==> src/rtl/phase_timing_regfile.sv <==
// Double-buffered phase duration register bank: host writes shadow copies,
// which move to the active set together only at a controller sequence boundary.
module phase_timing_regfile #(
  parameter int unsigned NUM_PHASES = 3,
  parameter int unsigned TIME_W     = 4,
  parameter int unsigned ADDR_W     = 2,
  parameter int unsigned RESET_TIME = 2
) (
  input  logic                         clk,
  input  logic                         reset,
  input  logic                         wr_en,
  input  logic                         rd_en,
  input  logic [ADDR_W-1:0]            addr,
  input  logic [TIME_W-1:0]            wr_data,
  input  logic                         cycle_done,
  output logic [NUM_PHASES*TIME_W-1:0] phase_time,
  output logic [TIME_W-1:0]            rd_data,
  output logic                         rd_valid,
  output logic                         wr_err,
  output logic                         commit_pending,
  output logic                         update_strobe
);

  localparam int unsigned PT_W = NUM_PHASES * TIME_W;

  logic [TIME_W-1:0] shadow [NUM_PHASES];
  logic [PT_W-1:0]   active;
  logic              lock;

  logic              phase_hit_c;
  logic              wr_ok_c;
  logic [TIME_W-1:0] rd_mux_c;

  assign phase_time = active;

  // Address decode and readback mux; CTRL reads as {lock, commit_pending}
  always_comb begin
    phase_hit_c = 1'b0;
    rd_mux_c    = '0;
    wr_ok_c     = !lock && !commit_pending && (wr_data != '0);
    if (addr == '0) begin
      rd_mux_c = TIME_W'({lock, commit_pending});
    end
    for (int unsigned i = 0; i < NUM_PHASES; i++) begin
      if (addr == ADDR_W'(i + 1)) begin
        phase_hit_c = 1'b1;
        rd_mux_c    = shadow[i];
      end
    end
  end

  always_ff @(posedge clk) begin
    if (reset) begin
      for (int unsigned i = 0; i < NUM_PHASES; i++) begin
        shadow[i] <= TIME_W'(RESET_TIME);
      end
      active         <= {NUM_PHASES{TIME_W'(RESET_TIME)}};
      lock           <= 1'b0;
      commit_pending <= 1'b0;
      rd_valid       <= 1'b0;
      rd_data        <= '0;
      wr_err         <= 1'b0;
      update_strobe  <= 1'b0;
    end else begin
      wr_err        <= 1'b0;
      update_strobe <= 1'b0;
      rd_valid      <= rd_en;
      rd_data       <= rd_en ? rd_mux_c : '0;

      // Commit uses the pending flag as it stood before this edge, so a
      // request written alongside cycle_done waits for the next boundary.
      if (commit_pending && cycle_done) begin
        for (int unsigned i = 0; i < NUM_PHASES; i++) begin
          active[i*TIME_W +: TIME_W] <= shadow[i];
        end
        commit_pending <= 1'b0;
        update_strobe  <= 1'b1;
      end

      if (wr_en) begin
        if (addr == '0) begin
          lock <= wr_data[1];
          if (wr_data[0]) begin
            commit_pending <= 1'b1;
          end
        end else if (phase_hit_c && wr_ok_c) begin
          for (int unsigned i = 0; i < NUM_PHASES; i++) begin
            if (addr == ADDR_W'(i + 1)) begin
              shadow[i] <= wr_data;
            end
          end
        end else begin
          wr_err <= 1'b1;
        end
      end
    end
  end

endmodule

==> config.mk <==
export PLATFORM = asap7
export DESIGN_NAME = phase_timing_regfile
export DESIGN_NICKNAME = d
export VERILOG_FILES = /design/src/rtl/phase_timing_regfile.sv
export SDC_FILE = /design/constraint.sdc
export NUM_CORES = 1
export LEC_CHECK = 0
export ABC_AREA = 1
export BUFFER_PORTS_ARGS = -buffer_cell BUFx3_ASAP7_75t_R
export CORE_MARGIN = 3
export CORE_UTILIZATION = 60
export CORNER = BC
export DETAILED_ROUTE_END_ITERATION = 6
export GPL_TIMING_DRIVEN = 0
export PLACE_DENSITY = 0.85
export SLEW_MARGIN = 30
export SYNTH_ARGS = -nofsm -noshare
export SYNTH_HDL_FRONTEND = slang
export SYNTH_SLANG_ARGS = --single-unit
==> constraint.sdc <==
# times in ps, capacitances in fF
create_clock -name clk -period 310 [get_ports clk]
set_clock_uncertainty 15 [all_clocks]
set_input_delay 46.5 -clock clk [delete_from_list [all_inputs] [get_ports clk]]
set_output_delay 46.5 -clock clk [all_outputs]
set_load 0.5 [all_outputs]
Word level (Yosys, flattened, before mapping)
Memories as Yosys holds them, arrays and structs flattened.
Cells that the tools add are included.
- eq/ne operators: 3
- muxes and demuxes: 35
- bitwise gates (word level): 5
- reductions and logical operators: 11
- operators with widths (operator ; count):
    $mux W1 ; 28
    $mux W4 ; 6
    $eq A2 B2 Y1 const B ; 2
    $logic_and A1 B1 Y1 ; 4
    $reduce_bool A4 Y1 ; 1
    $or A1 B1 Y1 ; 3
    $reduce_or A3 Y1 ; 1
    $eq A2 B1 Y1 const B ; 1
    $logic_not A1 Y1 ; 2
    $logic_not A2 Y1 ; 1
    $mux W2 ; 1
    $not A1 Y1 ; 2
    $reduce_and A2 Y1 ; 1
    $reduce_or A2 Y1 ; 1
- bits in registers: 21
- memory bits (writable): 12
- input bits: 11
- output and inout bits: 20
- word-level logic and storage cells: 62
- memories: 1
- memories (memory ; words ; bits a word ; read ports ; clocked after Yosys merged registers in ; write ports ; RTL line ; text):
    shadow ; 3 ; 4 ; 3 ; 0 ; 3 ; 26 ; logic [TIME_W-1:0] shadow [NUM_PHASES];

Depth between registers and ports, before layout
Gate-level depths: netlist of the first run.
- word-level depth: 11
- depth in mapped cells: 7
- mapped depth without buffers: 7

Least setup slack after synthesis of the first run
No wires, ideal clock.
- kind: input -> register
- from: input wr_data[1]
- to: memory shadow[2][1], in the netlist shadow[0][9]
- data arrival time: 157.2 ps
- required time: 279.8 ps
- slack: 122.7 ps
- cell stages on the path: 7
- path buffers: 1
- cells stage by stage: BUFx3 -> NOR2x1 -> NAND2x2 -> NAND2x2 -> OAI21x1 -> OAI21x1 -> NAND2x2
- RTL lines (item ; RTL line ; text):
    start: declaration ; 14 ; input logic [TIME_W-1:0] wr_data,
    end: declaration ; 26 ;

Worst setup path after layout of the first run
- from: register commit_pending
- to: output commit_pending
- RTL lines (item ; RTL line ; text):
    start: declaration ; 20 ; output logic commit_pending,
    start signal: assignment ; 59 ; commit_pending <= 1'b0;
    start signal: assignment ; 76 ; commit_pending <= 1'b0;
    start signal: assignment ; 84 ; commit_pending <= 1'b1;
No word-level cell between the ends.

==> results.md, run 1 <==
- Status: finished clean
- Antenna cells: 0
- First-pass GRT wire length: 764 um
- Post-DR vias/cell: around 5.7
- Initial drt markers: 19
- Post-route ant nets: 0
- GRT Total Usage: 3.93%
- Routed length on M2: around 170 um
- Pwr/cell area: 13,200 mW/mm2
- CTS tree: built
- Gpl congestion: roughly 0.48
- Post-route cell area: 29.4 um2
- Commonest non-fill, non-tap cell in the layout: INVx1
- Num CTS Buffers: 5
- Library cells used by synthesis: 21
- Sequential-to-total area share from yosys stat: a little under 40%
- Relative slew slack: between 80% and 90%
- Pre-antenna DRT Iters: 4
- Post-DP HPWL: between 400 and 500 um
- M4 wire length: around 44 um
- Die width: approximately 12 um
- HP Class: input port to flop
- Max-cap viol count: 0
- Yosys reg bits: 33
- Die Y: ~12 um
- Required time of the critical path: roughly 250 ps
- M3 wire length: around 230 um
- Total wire length: between 400 and 500 um
- Final worst-path cycle share: 58.3%
- Initial Util: 64.8%
- Critical path class: flop to output pin
- Number of I/O pins: 31
- Syn Area/Cell: 0.125 um2
- CTS clock-pin slew for the worst setup and hold paths: between 20 and 25 ps
- Final Hold Vio Count: 0
- Drc violations: 0
- Final worst slack: roughly 130 ps
- Longest Clk Path Bufs: 2
- Area grow syn2layout: 20.9%
- Leakage: a little under 20 nW
- Synthesized instance count: 194
- RSZ-0062 raised after global routing: no
- Crit-path max FO: 4
- DR WL/cell: 1.74 um
- Inst Count DP: about 270
- Net Count, Synth: 205
- Measured slew at the worst slew-check pin: 50.2 ps
- H-tree depth: 2
- Yosys warning count: 1
- Clk root buf: BUFx2
- CP Capture Type: output pin
- CP Data Arrival Time: between 100 and 150 ps
- Die ar.: between 150 and 200 um2
- Final Critical Period: between 150 and 200 ps
- Final-report setup violation count: 0
- Most frequent cells in the layout: INVx1 (45), DFFHQNx1 (33), BUFx3 (29)
- F_max: around 5500 MHz
- Layout Cells excl Fill: between 200 and 300
- CTS sink cnt: 33
- Number of global-route vias before repair: 1,531
- Worst-skew pair later-pin latency: approximately 38 ps
- DP Area: approximately 28 um2
- Mapped Area: between 20 and 25 um2
- Setup WS pre-CTS: between 100 and 150 ps
- Grt ovf: 0
- Routed vias: around 1,600
- CP startpoint kind: flop
- Largest net degree at the start of global routing: 12
- Port Buffers: 28
- TNS Setup: 0 ps
- Core box area: 37.5 um2
- Share of layout cells above drive strength 1: 34.6%
- FP Rows: 22
- Final-stage net count: between 200 and 250
- Util after Layout: ~78%
- Peak supply drop: around 0.0061 V
- Max Slew Vio Count: 0
==> cell type report <==
type | count | area, um2
inverters | 46 | 2.03
plain buffers | 7 | 0.598
well taps | 44 | 1.28
repair buffers | 29 | 2.52
flip-flops and latches | 33 | 9.62
multi-input cells | 108 | 12.1
clock buffers | 8 | 1.27
fillers | 188 | 8.12
==> kinds of logic after synthesis <==
logic type,Yosys count,share of synthesized area [%]
compound gates,44,19.0
buf+inv,53,10.8
flops,33,39.5
simple gates,64,30.7
==> metrics by stage <==
step | total power (W) | hold WS, ps
finish | 0.000389 | 6.55
global route | 0.000398 | 4.93
CTS | 0.000389 | 1.57
detailed placement | 0.000229 | 35.2
global placement | 0.000229 | 34.5
floorplan | 0.000217 | 32.1
==> Yosys cell counts (all sizes together) <==
master / n / area share, %
NOR2: 10 / 4.1
INV: 46 / 8.3
OA21: 23 / 9.6
BUF: 7 / 2.5
AO21: 9 / 3.2
AND2: 4 / 1.4
NAND3: 16 / 11
NOR3: 4 / 2.6
OA211: 1 / 0.48
AND3: 1 / 0.36
DFFHQN: 33 / 40
AO22: 2 / 1.1
OAI21: 6 / 2.9
AO32: 1 / 0.48
OAI22: 2 / 1.2
NAND2: 29 / 12
==> registers in the layout (all words and copies together), names as in the netlist <==
signal,flops
phase_time,12
shadow,12
rd_data,4
commit_pending,1
lock,1
rd_valid,1
update_strobe,1
wr_err,1
==> worst max-delay path: stages, from the launching register on <==
cell	delay (ps)
DFFHQNx1	47
INVx1	18
BUFx3	16
==> final timing paths <==
kind	to	slack [ps]	cells past startpoint	from
worst max register to register	shadow[0][5]	135	6	commit_pending
worst max-delay path	commit_pending	129	2	commit_pending
worst min register to register	phase_time[0]	32	2	shadow[0][0]
worst min-delay path	rd_valid	7	2	rd_en
==> where the power goes <==
part	total [W]	internal (W)	switching, W
registers	0.000170	0.000167	0.00000271
clock network	0.000166	0.000108	0.0000583
logic	0.0000531	0.0000203	0.0000327
==> routing by layer <==
metal	vias to the layer above	track usage, %	share of wire (%)
M1	672	-	-
M2	799	7.77	35
M3	74	7.82	49
M4	24	1.80	9.2
M5	2	1.73	6.3
M6	0	0	0
M7	-	0	0
==> what timing repair did <==
| item | 4_1_cts | 5_1_grt |
|---|---|---|
| hold endpoints to repair | 0 | 1 |
| setup buffers | 0 | 0 |
| gates resized for setup | 0 | 0 |
| hold buffers | 0 | 1 |
Power figures use the tool's default switching activity.
==> run 2: changes to the inputs <==
CORE_UTILIZATION = 51   (was 60)
PLACE_DENSITY = 0.77   (was 0.85)
clock period = 146 ps   (was 310 ps; I/O delays follow)
==> results.md, run 2 (synthesized netlist as in run 1, its figures left out) <==
- Drc violations: 0 (unchanged)
- Measured slew at the worst slew-check pin: 49.4 ps (-0.791 ps)
- Final-stage net count: 264 (+9.5%)
- Port Buffers: 28 (unchanged)
- Total wire length: 517 um (+7.9%)
- HP Class: input port to flop
- Relative slew slack: 84.6% (+0.25 points)
- CP startpoint kind: flop
- F_max: around 5900 MHz
- Sw Ratio: 28.0% (+3.9 points)
- Largest net degree at the start of global routing: 11 (-1)
- Final worst-path cycle share: 116%
- Comb power frac: 18.7% (+5.1 points)
- Seq pwr share: 51.2% (+7.5 points)
- Die width: 12.9 um (+4.4%)
- GRT Total Usage: 3.75% (-0.18 points)
- Share of layout cells above drive strength 1: 41.9% (+7.3 points)
- CTS sink cnt: 33 (unchanged)
- Routed vias: 1,687 (+7.4%)
- Violated checks: setup timing
- Leakage: 21.2 nW (+8.8%)
- Antenna cells: 0 (unchanged)
- Commonest non-fill, non-tap cell in the layout: INVx1
- Int Pwr: 0.000507 W (+72%)
- Number of I/O pins: 31 (unchanged)
- Die Y: 12.9 um (+4.4%)
- M4 wire length: 47 um (+6.8%)
- Num CTS Buffers: 5 (unchanged)
- First-pass GRT wire length: 787 um (+3.0%)
- Max-cap viol count: 0 (unchanged)
- TNS Setup: -266 ps (-266 ps)
- H-tree depth: 2 (unchanged)
- CP Data Arrival Time: 184 ps (+65 ps)
- Clk root buf: BUFx2
- Setup WS pre-CTS: -29.4 ps (-142 ps)
- Final-report setup violation count: 17 (+17)
- Post-DR vias/cell: 5.60 (-1.9%)
- Pre-antenna DRT Iters: 2 (-2)
- Core box area: 44.4 um2 (+18%)
- Peak supply drop: 0.00432 V (-29%)
- Gpl congestion: 0.484 (+0.27%)
- Area grow syn2layout: 28.5%
- Worst-skew pair later-pin latency: 38 ps (about the same)
- Max Slew Vio Count: 0 (unchanged)
- Crit-path max FO: 7 (+3)
- Clock power frac: 30.1% (-13 points)
- Initial drt markers: 30 (+11)
- Number of global-route vias before repair: 1,583 (+3.4%)
- M3 wire length: 243 um (+4.3%)
- CP Capture Type: flop
- Die ar.: 167 um2 (+8.9%)
- Status: finished with violations
- CTS tree: built
- WHS: 2.74 ps (-3.81 ps)
- Grt ovf: 0 (unchanged)
- Pwr/cell area: 22,500 mW/mm2 (+70%)
- Post-DP HPWL: 399 um (-0.70%)
- Final Hold Vio Count: 0 (unchanged)
- CTS clock-pin slew for the worst setup and hold paths: 22 ps (-2 ps)
- Critical path class: flop to flop
- Final worst slack: -23.5 ps (-153 ps)
- Final Critical Period: roughly 170 ps
- Required time of the critical path: 160 ps (-88 ps)
- Longest Clk Path Bufs: 2 (unchanged)
- Fillers: 249 (+32%)
- Most frequent cells in the layout: INVx1 (43), BUFx3 (38), DFFHQNx1 (33)
- DR WL/cell: 1.72 um (-1.4%)
- FP Rows: 24 (+9.1%)
- Post-route ant nets: 0 (unchanged)
- Routed length on M2: 204 um (+21%)
- Psw: 0.000197 W (+110%)
- Initial Util: 54.8% (-10 points)
- RSZ-0062 raised after global routing: yes
## run 2: layer usage
metal,global-route usage [%],vias up,part of all wire [%]
M5,1.39,2,4.3
M1,-,716,-
M6,0,0,0
M4,2.01,22,9.1
M3,7.17,68,47
M7,0,-,0
M2,7.72,879,39
## run 2: critical path: stages (launching register included)
cell      delay, ps
DFFHQNx1         44
NAND2x1          13
NOR2x2           15
NAND2x2          18
OAI21x1          25
OAI21x1          18
NAND2x2          11
## run 2: final cells by class
class                   count  area (um2)  area share (%)
repair buffers             52        4.48            14.3
clock buffers               6       0.598            1.91
well taps                  48        1.40            4.48
inverters                  46        2.07            6.62
multi-input cells         108        12.3            39.3
plain buffers               7       0.744            2.38
clock inverters             1      0.0729           0.233
flip-flops and latches     33        9.62            30.8
## run 2: final timing paths
path,end,slack (ps),cells past startpoint,start
min reg2reg,rd_data[1],33,2,shadow[0][5]
max,shadow[0][9],-24,6,lock
max reg2reg,shadow[0][9],-24,6,lock
min,update_strobe,3,4,cycle_done
## run 2: metrics by stage
stage / util [%] / cell area [um2] / std cells / total power, W
6_report: 70.3 / 31.3 / 301 / 0.000704
5_1_grt: 70.3 / 31.3 / 301 / 0.000726
4_1_cts: 68.6 / 30.5 / 295 / 0.000702
3_5_place_dp: 63.5 / 28.2 / 270 / 0.000487
3_3_place_gp: 63.5 / 28.2 / 270 / 0.000486
2_1_floorplan: - / 24.3 / 194 / 0.000461
## run 2: power by group through the flow
stage | clock network (W) | registers [W] | logic [W]
after floorplan | 0 | 0.000374 | 0.0000869
after global placement | 0 | 0.000375 | 0.000112
after detailed placement | 0 | 0.000375 | 0.000112
after CTS | 0.000215 | 0.000361 | 0.000126
after global routing | 0.000226 | 0.000361 | 0.000138
final | 0.000212 | 0.000361 | 0.000132
## run 2: timing repair
action                                 CTS  global route
setup endpoints to repair               22            21
resized for setup                        8             4
cloned                                   0             2
pin swaps                                8             7
hold buffers                            13             0
setup buffers                            5             4
endpoints found under the hold margin   21             0
==> run 3: changes to the inputs <==
CORE_UTILIZATION = 60   (was 51)
PLACE_DENSITY = 0.85   (was 0.77)
clock period = 220 ps   (was 146 ps; I/O delays follow)
==> results.md, run 3 (synthesized netlist as in run 1, its figures left out) <==
- Die Y: 12.4 um (-4.2%)
- Post-route ant nets: 0 (unchanged)
- Sw Ratio: 24.2% (-3.8 points)
- CTS sink cnt: 33 (unchanged)
- H-tree depth: 2 (unchanged)
- CTS clock-pin slew for the worst setup and hold paths: 25 ps (+3 ps)
- Final-report setup violation count: 0 (-17)
- Antenna cells: 0 (unchanged)
- Critical path class: flop to flop
- Layout Cells excl Fill: 278 (-7.6%)
- Worst-skew pair later-pin latency: 38 ps (about the same)
- DP Area: 28.1 um2 (-0.47%)
- TNS Setup: 0 ps (+266 ps)
- Final Hold Vio Count: 0 (unchanged)
- Area grow syn2layout: 21.7%
- Worst reg2reg setup slack: 43 ps (+67 ps)
- Num CTS Buffers: 5 (unchanged)
- Post-DP HPWL: 402 um (+0.70%)
- Largest net degree at the start of global routing: 12 (+1)
- Inst Count DP: 266 (-1.5%)
- RSZ-0062 raised after global routing: no
- Pre-antenna DRT Iters: 3 (+1)
- Grt ovf: 0 (unchanged)
- Slowest CP cell: DFFHQNx1
- Int Pwr: 0.000417 W (-18%)
- Die width: 12.4 um (-4.2%)
- Critical R2R Launch: commit_pending
- Crit-path max FO: 7 (unchanged)
- Pwr/cell area: 18,600 mW/mm2 (-18%)
- CP max stage delay: 48 ps (+4 ps)
- CP Capture Type: flop
- Setup WS pre-CTS: 35.9 ps (+65.3 ps)
- Number of global-route vias before repair: 1,540 (-2.7%)
- Post-DR vias/cell: 5.73 (+2.2%)
- Final worst slack: 43.5 ps (+67.0 ps)
- Initial Util: 64.8% (+10 points)
- Commonest non-fill, non-tap cell in the layout: INVx1
- Hold Path Cell Cnt: 3 (-1)
- Comb power frac: 13.8% (-4.9 points)
- FP Rows: 22 (-8.3%)
- Measured slew at the worst slew-check pin: 50.5 ps (+1.08 ps)
- Max Slew Vio Count: 0 (unchanged)
- Longest Clk Path Bufs: 2 (unchanged)
- Relative slew slack: 84.2% (-0.34 points)
- Hold Crit Start: reset
- Drc violations: 0 (unchanged)
- First-pass GRT wire length: 767 um (-2.5%)
- CTS tree: built
- # hold bufs at CTS: 3 (-10)
- Die ar.: 153 um2 (-8.2%)
- DR WL/cell: 1.76 um (+2.2%)
- HP Class: input port to flop
- Postcts setup bufs: 0 (-5)
- Routed vias: 1,593 (-5.6%)
- Share of layout cells above drive strength 1: 35.5% (-6.4 points)
- Final worst-path cycle share: 80.2% (-36 points)
- Final-stage net count: 244 (-7.6%)
- Post-route cell area: 29.6 um2 (-5.2%)
- Clock power frac: 42.7% (+13 points)
- Most frequent cells in the layout: INVx1 (45), DFFHQNx1 (33), BUFx3 (29)
- Required time of the critical path: 235 ps (+74 ps)
- Total wire length: 488 um (-5.6%)
- CP startpoint kind: flop
- Seq pwr share: 43.5% (-7.7 points)
- F_max: 5670 MHz (-3.9%)
- Core box area: 37.5 um2 (-16%)
- Peak supply drop: 0.00862 V (+100%)
- GRT Total Usage: 3.94% (+0.19 points)
- CP Data Arrival Time: 191 ps (+7 ps)
- Final Critical Period: 177 ps (+6.97 ps)
- Hold path endpoint: phase_time[9]
- Status: finished clean
- Initial drt markers: 20 (-33%)
- Worst path cell trace: NAND2x1 > NOR2x2 > NAND2x2 > OAI21x1 > OAI21x1 > NAND2x2
- CTS resizes: 0 (-8)
- Number of I/O pins: 31 (unchanged)
- Clk root buf: BUFx2
- Leakage: 19.6 nW (-7.5%)
- Psw: 0.000133 W (-32%)
- Worst R2R Path Depth: 6 (unchanged)
- Reg2reg end: shadow[0][5]
- Gpl congestion: 0.483 (-0.27%)
- Max-cap viol count: 0 (unchanged)
- Port Buffers: 28 (unchanged)
run 3: worst max-delay path by stage:
stage                        start            end  slack, ps
floorplan               wr_data[1]   shadow[0][9]         46
global placement             reset  phase_time[7]         37
detailed placement      wr_data[1]   shadow[0][5]         36
CTS                 commit_pending   shadow[0][5]         45
global route        commit_pending   shadow[0][5]         36
finish              commit_pending   shadow[0][5]         43
run 3: power groups by stage:
| stage | clock network [W] | logic [W] | registers [W] |
|---|---|---|---|
| after global routing | 0.000243 | 0.0000798 | 0.000240 |
| after detailed placement | 0 | 0.0000746 | 0.000249 |
| after CTS | 0.000234 | 0.0000762 | 0.000239 |
| final | 0.000235 | 0.0000761 | 0.000239 |
| after global placement | 0 | 0.0000735 | 0.000248 |
| after floorplan | 0 | 0.0000576 | 0.000248 |
run 3: final cells by class:
cell class                 count  area (um2)
timing repair buffer          32        2.74
clock buffer                   8        1.27
tap                           44        1.28
fill                         185        7.90
multi-input combinational    108        12.1
buffer                         7       0.598
inverter                      46        2.03
sequential                    33        9.62
run 3: routing by layer:
layer | track usage, % | up-vias | routed length [um]
M7 | 0 | - | 0
M6 | 0 | 0 | 0
M5 | 1.73 | 0 | 31
M4 | 1.88 | 24 | 52
M3 | 7.82 | 90 | 233
M2 | 7.77 | 801 | 170
M1 | - | 678 | -
run 3: metrics by stage:
stage	power (W)	utilization [%]	hold WS, ps
floorplan	0.000306	-	18.6
global placement	0.000322	74.8	30.8
detailed placement	0.000323	74.8	31.4
CTS	0.000550	78.7	0.128
global route	0.000562	78.9	2.94
finish	0.000550	78.9	3.50
run 3: critical path: cells and delay by family, from the launching register on:
family	cells	cell delay, ps
AND/OR/NAND/NOR	4	60
AO/OA/AOI/OAI	2	41
flip-flops	1	48
